$ cat src/rtl/riscv_defs.sv
// -----------------------------------------------------------------------------
// riscv_defs
// Shared definitions for the data-memory arbiter.
//   arb_state_t   : arbiter FSM encoding (ARB_IDLE / ARB_RD_WAIT)
//   ARB_STRB_FULL : all four byte lanes enabled (programmer writes full words)
// -----------------------------------------------------------------------------
package riscv_defs;

    typedef enum logic {
        ARB_IDLE    = 1'b0,
        ARB_RD_WAIT = 1'b1
    } arb_state_t;

    localparam logic [3:0] ARB_STRB_FULL = 4'hF;

endpackage : riscv_defs

$ cat src/rtl/riscv_dmem_arbiter.sv
// -----------------------------------------------------------------------------
// riscv_dmem_arbiter
// Shares the single-port data-memory block RAM between the CPU load/store path
// and the UART programmer write stream. Stalls the single-cycle core while the
// port is taken by the programmer or while a load is in flight.
//
// Configuration macro: ARB_STARVE_GUARD_EN
//   defined   : after MAX_HOLD consecutive programmer grants against a waiting
//               CPU, the CPU wins one grant (hold_cnt fairness counter).
//   undefined : strict programmer priority; no counter, MAX_HOLD unused.
//
// Ports
//   clk, rst            : clock, synchronous active-high reset
//   prog_mode           : programmer owns the system; CPU is never granted
//   cpu_req/we/addr/wdata/wstrb : CPU access (addr is a byte address)
//   cpu_stall           : freeze PC and writeback
//   cpu_rdata/rvalid    : load data and its one-cycle strobe
//   upg_req/addr/wdata  : programmer word write; upg_ack accepts it (comb.)
//   mem_en/we/addr/wdata: macro control; mem_rdata returns one cycle later
//   dbg_state/dbg_hold_cnt : current FSM state and fairness counter
//
// Handshake: a CPU request is complete in the cycle cpu_stall is low (store
// grant, or the RD_WAIT cycle for a load); the CPU holds its request fields
// stable while cpu_stall is high. A programmer write is accepted in every
// cycle where upg_req and upg_ack are both high.
// -----------------------------------------------------------------------------
module riscv_dmem_arbiter
    import riscv_defs::*;
#(
    parameter int ADDR_W   = 14,
    parameter int MAX_HOLD = 4
) (
    input  logic              clk,
    input  logic              rst,
    input  logic              prog_mode,
    input  logic              cpu_req,
    input  logic              cpu_we,
    input  logic [31:0]       cpu_addr,
    input  logic [31:0]       cpu_wdata,
    input  logic [3:0]        cpu_wstrb,
    output logic              cpu_stall,
    output logic [31:0]       cpu_rdata,
    output logic              cpu_rvalid,
    input  logic              upg_req,
    input  logic [ADDR_W-1:0] upg_addr,
    input  logic [31:0]       upg_wdata,
    output logic              upg_ack,
    output logic              mem_en,
    output logic [3:0]        mem_we,
    output logic [ADDR_W-1:0] mem_addr,
    output logic [31:0]       mem_wdata,
    input  logic [31:0]       mem_rdata,
    output arb_state_t        dbg_state,
    output logic [3:0]        dbg_hold_cnt
);

    arb_state_t state, state_next;
    logic       rd_owner, rd_owner_next;
    logic       cpu_elig;
    logic       upg_win;
    logic       cpu_grant;
    logic       hold_at_max;

    // Only the word-address bits of the CPU byte address reach the macro.
    logic unused_addr_bits;
    assign unused_addr_bits = ^{cpu_addr[31:ADDR_W+2], cpu_addr[1:0]};

`ifdef ARB_STARVE_GUARD_EN
    logic [3:0] hold_cnt;

    assign hold_at_max = (hold_cnt == 4'(MAX_HOLD));

    // Counts programmer grants that pushed an eligible CPU request aside.
    // Any CPU grant, a dropped CPU request or programmer mode restarts it.
    always_ff @(posedge clk) begin
        if (rst || prog_mode || !cpu_req || cpu_grant) begin
            hold_cnt <= 4'd0;
        end else if (upg_win && cpu_elig && !hold_at_max) begin
            hold_cnt <= hold_cnt + 4'd1;
        end
    end

    assign dbg_hold_cnt = hold_cnt;
`else
    logic unused_max_hold;
    assign unused_max_hold = ^MAX_HOLD;

    assign hold_at_max  = 1'b0;
    assign dbg_hold_cnt = 4'd0;
`endif

    always_ff @(posedge clk) begin
        if (rst) begin
            state    <= ARB_IDLE;
            rd_owner <= 1'b0;
        end else begin
            state    <= state_next;
            rd_owner <= rd_owner_next;
        end
    end

    always_comb begin
        state_next    = state;
        rd_owner_next = 1'b0;
        cpu_elig      = 1'b0;
        upg_win       = 1'b0;
        cpu_grant     = 1'b0;
        mem_en        = 1'b0;
        mem_we        = 4'h0;
        mem_addr      = cpu_addr[ADDR_W+1:2];
        mem_wdata     = cpu_wdata;
        upg_ack       = 1'b0;
        cpu_stall     = cpu_req;
        cpu_rvalid    = 1'b0;
        cpu_rdata     = 32'h0;

        // While reset is held nothing is granted, so a read aborted in
        // RD_WAIT never produces its data strobe.
        if (!rst) begin
            cpu_elig  = cpu_req && !prog_mode && (state == ARB_IDLE);
            upg_win   = upg_req && !(cpu_elig && hold_at_max);
            cpu_grant = cpu_elig && !upg_win;

            if (state == ARB_RD_WAIT) begin
                cpu_rvalid = rd_owner;
                cpu_rdata  = rd_owner ? mem_rdata : 32'h0;
                state_next = ARB_IDLE;
            end

            // The port is free during RD_WAIT, so a programmer write can
            // overlap the returning load data.
            if (upg_win) begin
                mem_en    = 1'b1;
                mem_we    = ARB_STRB_FULL;
                mem_addr  = upg_addr;
                mem_wdata = upg_wdata;
                upg_ack   = 1'b1;
            end else if (cpu_grant) begin
                mem_en = 1'b1;
                if (cpu_we) begin
                    mem_we = cpu_wstrb;
                end else begin
                    state_next    = ARB_RD_WAIT;
                    rd_owner_next = 1'b1;
                end
            end

            cpu_stall = cpu_req && !(cpu_grant && cpu_we) && (state != ARB_RD_WAIT);
        end
    end

    assign dbg_state = state;

endmodule : riscv_dmem_arbiter

$ cat config.mk
export PLATFORM = ihp-sg13g2
export DESIGN_NAME = riscv_dmem_arbiter
export DESIGN_NICKNAME = d
export VERILOG_FILES = /design/src/rtl/riscv_defs.sv /design/src/rtl/riscv_dmem_arbiter.sv
export SDC_FILE = /design/constraint.sdc
export NUM_CORES = 1
export LEC_CHECK = 0
export BUFFER_PORTS_ARGS = -buffer_cell sg13g2_buf_2
export CAP_MARGIN = 20
export CELL_PAD_IN_SITES_DETAIL_PLACEMENT = 1
export CELL_PAD_IN_SITES_GLOBAL_PLACEMENT = 1
export CORE_ASPECT_RATIO = 1.75
export CORE_UTILIZATION = 15
export DETAILED_ROUTE_END_ITERATION = 8
export PLACE_DENSITY = 0.91
export RECOVER_POWER = 50
export SETUP_SLACK_MARGIN = 0.05
export SYNTH_ARGS = -nofsm -noshare
export SYNTH_HDL_FRONTEND = slang
export SYNTH_SLANG_ARGS = --single-unit
export TNS_END_PERCENT = 20
$ cat constraint.sdc
create_clock -name clk -period 0.8 [get_ports clk]
set_clock_uncertainty 0.05 [all_clocks]
set_input_delay 0.04 -clock clk [delete_from_list [all_inputs] [get_ports clk]]
set_output_delay 0.04 -clock clk [all_outputs]
set_load 0.02 [all_outputs]
==> results.sh, run 1 <==
export IMPL_power_leader="combinational cells"
export IMPL_pin_count=243
export IMPL_final_cell_mix="buf_2 (159), buf_8 (69), mux2_1 (39)"
export IMPL_dpl_cell_area_um2=3770
export IMPL_nNetsFinal=514
export IMPL_grt_pass1_vias=1913
export IMPL_largest_reg_flops=1
export IMPL_design_area_um2=5100
export IMPL_yosysTopAreaCell="mux2_1"
export IMPL_fanout_violations=0
export IMPL_p_seq_share_pct=6.0
export IMPL_route_detailed_drc=0
export IMPL_hold_violations=0
export IMPL_synth_area_leaders="mux2_1 (42%), and2_1 (17%), buf_16 (11%), mux2_2 (8.2%), buf_8 (5.6%)"
export IMPL_combinationalPower_mw=1.10
export IMPL_initial_utilization_pct=15.6
export IMPL_max_slew_margin_rel_pct=92.5
export IMPL_crit_required_ps=710
export IMPL_ys_ff_latch=1
export IMPL_grt_max_degree=9
export IMPL_maxSlewViolCount=0
export IMPL_power_sequential_mw=0.0703
export IMPL_p_leak_nw=401
export IMPL_min_path_type="primary input to flop"
export IMPL_regMostFlops="rd_owner"
export IMPL_top_regs="rd_owner (1)"
export IMPL_status="complete, but fails checks"
export IMPL_rsz0062_at_grt="yes"
export IMPL_path_clk_slew_ps=0
export IMPL_insertedDiodeCount=0
export IMPL_p_int_mw=0.764
export IMPL_overflow=0
export IMPL_drt_iter0_drc=83
export IMPL_avgViaCountPerCell=4.71
export IMPL_grt_antenna_before_repair=0
export IMPL_detail_route_wl_per_cell_um=37.4
export IMPL_start_kind="flop"
export IMPL_power_density_nw_per_um2=230
export IMPL_ys_types=21
export IMPL_cp_end_kind="output port"
export IMPL_grt_util_all_layers_pct=8.57
export IMPL_cap_violations=0
export IMPL_hpwlAfterDp_um=10800
export IMPL_drtAntennaViolNets=0
export IMPL_routed_wl_um=13500
export IMPL_synth_top_cell_area_share_pct=41.8
export IMPL_tightest_slew_ps=187
export IMPL_hold_buffers=0
export IMPL_path_max_fanout=8
export IMPL_fmax_mhz=1240
export IMPL_n_tap_cell=0
export IMPL_switching_share_pct=34.8
export IMPL_ys_seq_area_share_pct=2.89
export IMPL_final_min_clock_period_ps=808
export IMPL_post_route_period_util_pct=101
export IMPL_timing_final_ws_setup_ps=-7.87
export IMPL_routed_via_count=1695
export IMPL_drive_gt1_share_pct=73.3
export IMPL_critical_path_class="flop to output port"
export IMPL_rows=36
export IMPL_fp_coreArea_um2=10800
export IMPL_routabilityCongestion=0.663
export IMPL_io_buffers=220
export IMPL_syn_to_final_growth_pct=201
export IMPL_violations="setup timing"
export IMPL_clock_latency_ps=0
export IMPL_syn_inst=115
export IMPL_p_sw_mw=0.407
export IMPL_dieHeight_um=176
export IMPL_whs_ps=168
export IMPL_finalPower_mw=1.17
export IMPL_netlist_area_um2=1690
export IMPL_die_area_um2=20300
export IMPL_p_comb_share_pct=94.0
export IMPL_syn_area_per_cell_um2=14.7
export IMPL_grt_pass1_wl_um=18300
export IMPL_ir_drop_uv=1940
export IMPL_die_x_um=115
export IMPL_drt_pass1_iter_count=4
export IMPL_arrival_ps=720
export IMPL_final_util_pct=47.0
export IMPL_layout_cells_most_common="buf_2"
export IMPL_setup_viol=4
export IMPL_ys_warn_count=1
final cells by class:
| type | count | area (µm²) |
|---|---|---|
| fillers | 761 | 5750 |
| inverters | 5 | 50.8 |
| flip-flops and latches | 1 | 50.8 |
| tie cells | 5 | 36.3 |
| multi-input cells | 95 | 1310 |
| repair buffers | 254 | 3650 |
cell usage after synthesis:
master     n
a21oi_1    1
and2_1    32
buf_1      4
buf_16     4
buf_8      4
dfrbpq_1   1
inv_1      3
inv_4      2
mux2_1    39
mux2_2     7
nand2_1    4
nand2_2    1
nand3_1    1
nor2_1     1
nor2_2     1
nor2b_1    1
nor3_1     2
nor4_1     1
o21ai_1    4
tiehi      1
tielo      1
stage by stage:
stage	setup TNS (ps)	worst slack (ps)	instances
after global routing	-2030	-72.8	360
after floorplan	0	60.8	118
after CTS	-15.0	-2.75	358
final	-15.9	-7.87	360
after detailed placement	-1390	-56.6	349
after global placement	-815	-30.1	349
cell families (layout without fill, tap and decap cells):
family          count (synthesis)  after routing  share of synthesized area, %
simple gates                   44             44                          23.3
buf+inv                        17            259                          20.2
other cells                     2              5                         0.857
compound gates                  5              5                          2.68
mux                            46             46                          50.0
flops                           1              1                          2.89
path summary, 6_finish.rpt:
path            start            to  slack (ps)  depth (start not counted)
max          rd_owner  cpu_rdata[1]          -8                          6
min            cpu_we      rd_owner         170                          2
min reg2reg  rd_owner      rd_owner         360                          3
max reg2reg  rd_owner      rd_owner         100                          3
timing repair:
item	4_1_cts	5_1_grt
gates resized for setup	81	20
setup buffers	10	2
setup endpoints to repair	69	82
pin swaps	21	9
power groups by stage:
stage	Clock, mW	Combinational, mW	Sequential (mW)
2_1_floorplan	0	0.371	0.0705
3_3_place_gp	0	0.752	0.0700
3_5_place_dp	0	0.776	0.0700
4_1_cts	0	1.06	0.0702
5_1_grt	0	1.15	0.0703
critical path, cell delays in order, from the launching register on:
cell and delay [ps]:
dfrbpq_2 190, inv_4 30, nor2_2 100, buf_8 130, buf_8 80, and2_1 100
buf_8 90
layer usage:
metal   vias to the layer above  wire (µm)  track usage (%)
Metal2                      800       6650             20.5
Metal5                        -          0                0
Metal1                      873          -                -
Metal3                       22       6590             14.2
Metal4                        0        225            0.328
No activity file was read; power rests on OpenSTA's default activity.
==> run 2, diff against run 1 <==
--- a/config.mk
+++ b/config.mk
@@ -5,7 +5,7 @@
 export SDC_FILE = /design/constraint.sdc
 export NUM_CORES = 1
 export LEC_CHECK = 0
-export BUFFER_PORTS_ARGS = -buffer_cell sg13g2_buf_2
+export BUFFER_PORTS_ARGS = -buffer_cell sg13g2_buf_4
 export CAP_MARGIN = 20
 export CELL_PAD_IN_SITES_DETAIL_PLACEMENT = 1
 export CELL_PAD_IN_SITES_GLOBAL_PLACEMENT = 1
==> results.sh, run 2 (synthesis gave the netlist of run 1 again) <==
export IMPL_p_seq_share_pct=6.0
export IMPL_placed_cells=344
export IMPL_arrival_ps=710
export IMPL_syn_to_final_growth_pct=225
export IMPL_max_slew_margin_rel_pct=92.9
export IMPL_cap_violations=0
export IMPL_reg2regPathDepth=6
export IMPL_pin_count=243
export IMPL_grt_pass1_wl_um=17700
export IMPL_critical_path_top_delay_family="buffers and inverters"
export IMPL_power_sequential_mw=0.0702
export IMPL_finalSetupTns_ps=0
export IMPL_worst_hold_path_num_cells=2
export IMPL_detail_route_wl_per_cell_um=35.6
export IMPL_io_buffers=220
export IMPL_crit_chain="inv_4, nor2_2, buf_8, buf_8, and2_2, buf_8"
export IMPL_fmax_mhz=1250
export IMPL_path_max_fanout=6
export IMPL_drtAntennaViolNets=0
export IMPL_fp_coreArea_um2=10800
export IMPL_drt_iter0_drc=60
export IMPL_hpwlAfterDp_um=11400
export IMPL_cp_end_kind="output port"
export IMPL_crit_slowest_cell="dfrbpq_2"
export IMPL_whs_ps=116
export IMPL_cp_slowest_stage_delay_ps=180
export IMPL_clock_latency_ps=0
export IMPL_final_cell_mix="buf_4 (187), buf_8 (40), mux2_1 (39)"
export IMPL_routed_wl_um=12800
export IMPL_grt_pass1_vias=1788
export IMPL_power_density_nw_per_um2=212
export IMPL_path_buf_inv=4
export IMPL_wl_metal2_um=6240
export IMPL_finalPower_mw=1.17
export IMPL_n_tap_cell=0
export IMPL_grt_max_degree=9
export IMPL_overflow=0
export IMPL_min_path_type="primary input to flop"
export IMPL_crit_required_ps=710
export IMPL_setup_viol=0
export IMPL_start_kind="flop"
export IMPL_p_comb_share_pct=94.0
export IMPL_insertedDiodeCount=0
export IMPL_routed_via_count=1608
export IMPL_drive_gt1_share_pct=73.8
export IMPL_post_route_period_util_pct=99.7
export IMPL_dieHeight_um=176
export IMPL_critical_path_class="flop to output port"
export IMPL_path_depth=6
export IMPL_dp_slack_ps=-16.4
export IMPL_power_leader="combinational cells"
export IMPL_switching_share_pct=31.5
export IMPL_final_min_clock_period_ps=798
export IMPL_status="complete, no violations"
export IMPL_die_x_um=115
export IMPL_path_clk_slew_ps=0
export IMPL_grt_util_all_layers_pct=8.25
export IMPL_dpl_cell_area_um2=4980
export IMPL_initial_utilization_pct=15.6
export IMPL_combinationalPower_mw=1.10
export IMPL_rsz0062_at_grt="yes"
export IMPL_crit_path_frequent_cell="buf_8"
export IMPL_design_area_um2=5510
export IMPL_drt_pass1_iter_count=4
export IMPL_die_area_um2=20300
export IMPL_p_sw_mw=0.367
export IMPL_layout_cells_most_common="buf_4"
export IMPL_p_int_mw=0.799
export IMPL_top_regs="rd_owner (1)"
export IMPL_wl_metal4_um=39
export IMPL_rows=36
export IMPL_top_layer="Metal4"
export IMPL_p_leak_nw=383
export IMPL_avgViaCountPerCell=4.48
export IMPL_fanout_violations=0
export IMPL_regMostFlops="rd_owner"
export IMPL_fin_cells=359
export IMPL_largest_reg_flops=1
export IMPL_routabilityCongestion=0.661
export IMPL_route_detailed_drc=0
export IMPL_hold_violations=0
export IMPL_timing_final_ws_setup_ps=2.29
export IMPL_hold_buffers=0
export IMPL_tightest_slew_ps=178
export IMPL_final_util_pct=50.8
export IMPL_grt_antenna_before_repair=0
export IMPL_maxSlewViolCount=0
export IMPL_nNetsFinal=513
export IMPL_ir_drop_uv=1540
export IMPL_metal3_length_um=6500
run 2: changes by cell type in the layout (fill, tap and decap cells not counted):
cell | previous run | this run
nor3_1 | 2 | 1
buf_2 | 159 | 2
buf_8 | 69 | 40
buf_1 | 15 | 19
nor3_2 | 0 | 1
and2_1 | 21 | 16
and2_2 | 11 | 16
buf_4 | 1 | 187
buf_16 | 10 | 5
run 2: cell type report:
type | count | area, µm²
fill | 735 | 5340
timing repair buffer | 253 | 4040
multi-input combinational | 95 | 1330
sequential | 1 | 50.8
inverter | 5 | 50.8
tie | 5 | 36.3
run 2: layer usage:
metal   vias to the layer above  track usage [%]
Metal5                        -                0
Metal4                        0                0
Metal3                        6             14.5
Metal2                      732             19.1
Metal1                      870                -
run 2: final timing paths:
path / startpoint / endpoint / slack, ps
worst min-delay path: upg_req / rd_owner / 120
worst min register to register: rd_owner / rd_owner / 490
worst max register to register: rd_owner / rd_owner / 50
worst max-delay path: rd_owner / cpu_rdata[3] / 2
run 2: repair_timing:
| action | CTS | global route |
|---|---|---|
| setup endpoints to repair | 63 | 75 |
| gates resized for setup | 17 | 34 |
| endpoints found under the hold margin | 0 | 0 |
| gates cloned | 0 | 0 |
| pin swaps | 8 | 17 |
| setup buffers | 3 | 12 |
run 2: power by group through the flow:
stage / Clock (mW) / Combinational, mW / Sequential, mW
after CTS: 0 / 1.03 / 0.0702
after detailed placement: 0 / 1.02 / 0.0700
after global routing: 0 / 1.15 / 0.0702
after global placement: 0 / 0.992 / 0.0700
after floorplan: 0 / 0.371 / 0.0705
==> run 3, diff against run 2 <==
--- a/config.mk
+++ b/config.mk
@@ -12,7 +12,7 @@
 export CORE_ASPECT_RATIO = 1.75
 export CORE_UTILIZATION = 15
 export DETAILED_ROUTE_END_ITERATION = 8
-export PLACE_DENSITY = 0.91
+export PLACE_DENSITY = 0.89
 export RECOVER_POWER = 50
 export SETUP_SLACK_MARGIN = 0.05
 export SYNTH_ARGS = -nofsm -noshare
==> results.sh, run 3 (synthesis gave the netlist of run 1 again) <==
export IMPL_grt_pass1_vias=1779
export IMPL_cp_end_kind="output port"
export IMPL_timing_final_ws_setup_ps=-25.9
export IMPL_path_clk_slew_ps=0
export IMPL_avgViaCountPerCell=4.29
export IMPL_power_sequential_mw=0.0702
export IMPL_clock_latency_ps=0
export IMPL_dpl_cell_area_um2=4950
export IMPL_regMostFlops="rd_owner"
export IMPL_p_leak_nw=392
export IMPL_hold_violations=0
export IMPL_nNetsFinal=500
export IMPL_post_route_period_util_pct=103
export IMPL_worstReg2RegStart="rd_owner"
export IMPL_die_area_um2=20300
export IMPL_p_seq_share_pct=6.2
export IMPL_route_detailed_drc=0
export IMPL_power_leader="combinational cells"
export IMPL_crit_slowest_cell="dfrbpq_2"
export IMPL_dp_slack_ps=-21.3
export IMPL_reg2regPathDepth=6
export IMPL_critical_path_class="flop to output port"
export IMPL_crit_end="cpu_rdata[16]"
export IMPL_critical_path_top_delay_family="buffers and inverters"
export IMPL_combinationalPower_mw=1.05
export IMPL_drt_pass1_iter_count=4
export IMPL_power_density_nw_per_um2=208
export IMPL_path_max_fanout=8
export IMPL_syn_to_final_growth_pct=219
export IMPL_routed_wl_um=12300
export IMPL_start_kind="flop"
export IMPL_largest_reg_flops=1
export IMPL_drt_iter0_drc=43
export IMPL_p_comb_share_pct=93.7
export IMPL_cp_slowest_stage_delay_ps=180
export IMPL_n_tap_cell=0
export IMPL_grt_pass1_wl_um=17100
export IMPL_design_area_um2=5410
export IMPL_detail_route_wl_per_cell_um=35.6
export IMPL_crit_path_frequent_cell="buf_8"
export IMPL_ff2ff_setup_slack_ps=20
export IMPL_fanout_violations=0
export IMPL_pin_count=243
export IMPL_cap_violations=0
export IMPL_setup_viol=18
export IMPL_routabilityCongestion=0.665
export IMPL_tightest_slew_ps=156
export IMPL_crit_chain="inv_4, nor2_2, buf_8, buf_16, and2_1, buf_8"
export IMPL_r2r_end="rd_owner"
export IMPL_io_buffers=220
export IMPL_hpwlAfterDp_um=11300
export IMPL_arrival_ps=740
export IMPL_dieHeight_um=176
export IMPL_routed_via_count=1484
export IMPL_whs_ps=115
export IMPL_p_sw_mw=0.355
export IMPL_switching_share_pct=31.6
export IMPL_final_cell_mix="buf_4 (177), buf_8 (45), mux2_1 (39)"
export IMPL_crit_required_ps=710
export IMPL_p_int_mw=0.769
export IMPL_overflow=0
export IMPL_final_min_clock_period_ps=826
export IMPL_drive_gt1_share_pct=74.3
export IMPL_top_regs="rd_owner (1)"
export IMPL_fp_coreArea_um2=10800
export IMPL_violations="setup timing"
export IMPL_ir_drop_uv=1850
export IMPL_path_buf_inv=4
export IMPL_status="complete, but fails checks"
export IMPL_insertedDiodeCount=0
export IMPL_path_depth=6
export IMPL_maxSlewViolCount=0
export IMPL_fmax_mhz=1210
export IMPL_grt_util_all_layers_pct=8.02
export IMPL_rsz0062_at_grt="yes"
export IMPL_max_slew_margin_rel_pct=93.8
export IMPL_min_path_type="primary input to flop"
export IMPL_grt_max_degree=9
export IMPL_grt_antenna_before_repair=0
export IMPL_cp_startpoint="rd_owner"
export IMPL_layout_cells_most_common="buf_4"
export IMPL_rows=36
export IMPL_initial_utilization_pct=15.6
export IMPL_final_util_pct=49.9
export IMPL_die_x_um=115
export IMPL_drtAntennaViolNets=0
## run 3: worst min-delay path by stage
stage	from	end	slack (ps)	cells after the start
3_5_place_dp	upg_req	rd_owner	150	2
4_1_cts	upg_req	rd_owner	150	2
3_3_place_gp	upg_req	rd_owner	140	2
6_report	upg_req	rd_owner	110	2
2_1_floorplan	cpu_we	rd_owner	50	1
5_1_grt	upg_req	rd_owner	120	2
## run 3: power by group through the flow
stage	combinational, mW	clock, mW	sequential [mW]
floorplan	0.371	0	0.0705
global placement	0.984	0	0.0700
detailed placement	1.00	0	0.0700
CTS	1.05	0	0.0700
global route	1.11	0	0.0702
## run 3: layout make-up
type	instances	area (µm²)
tie	5	36.3
sequential	1	50.8
timing repair buffer	240	3960
fill	725	5440
multi-input combinational	95	1320
inverter	5	43.5
## run 3: stage by stage
stage | TNS [ps] | power, mW | instances
6_report | -341 | 1.12 | 346
5_1_grt | -1700 | 1.18 | 346
4_1_cts | -242 | 1.12 | 344
3_5_place_dp | -317 | 1.07 | 344
3_3_place_gp | -71.2 | 1.05 | 344
2_1_floorplan | 0 | 0.441 | 118
## run 3: timing repair
item | CTS | global route
hold buffers | 0 | 0
setup buffers | 0 | 2
pin swaps | 25 | 11
resized for setup | 43 | 16
endpoints found under the setup margin | 68 | 74
## run 3: metal layers
metal / part of all wire (%) / GRT usage [%] / vias to the layer above / wire [µm]
Metal1: - / - / 844 / -
Metal2: 47 / 17.8 / 636 / 5730
Metal3: 53 / 14.6 / 4 / 6530
Metal4: 0.50 / 0 / 0 / 61
Metal5: 0 / 0 / - / 0
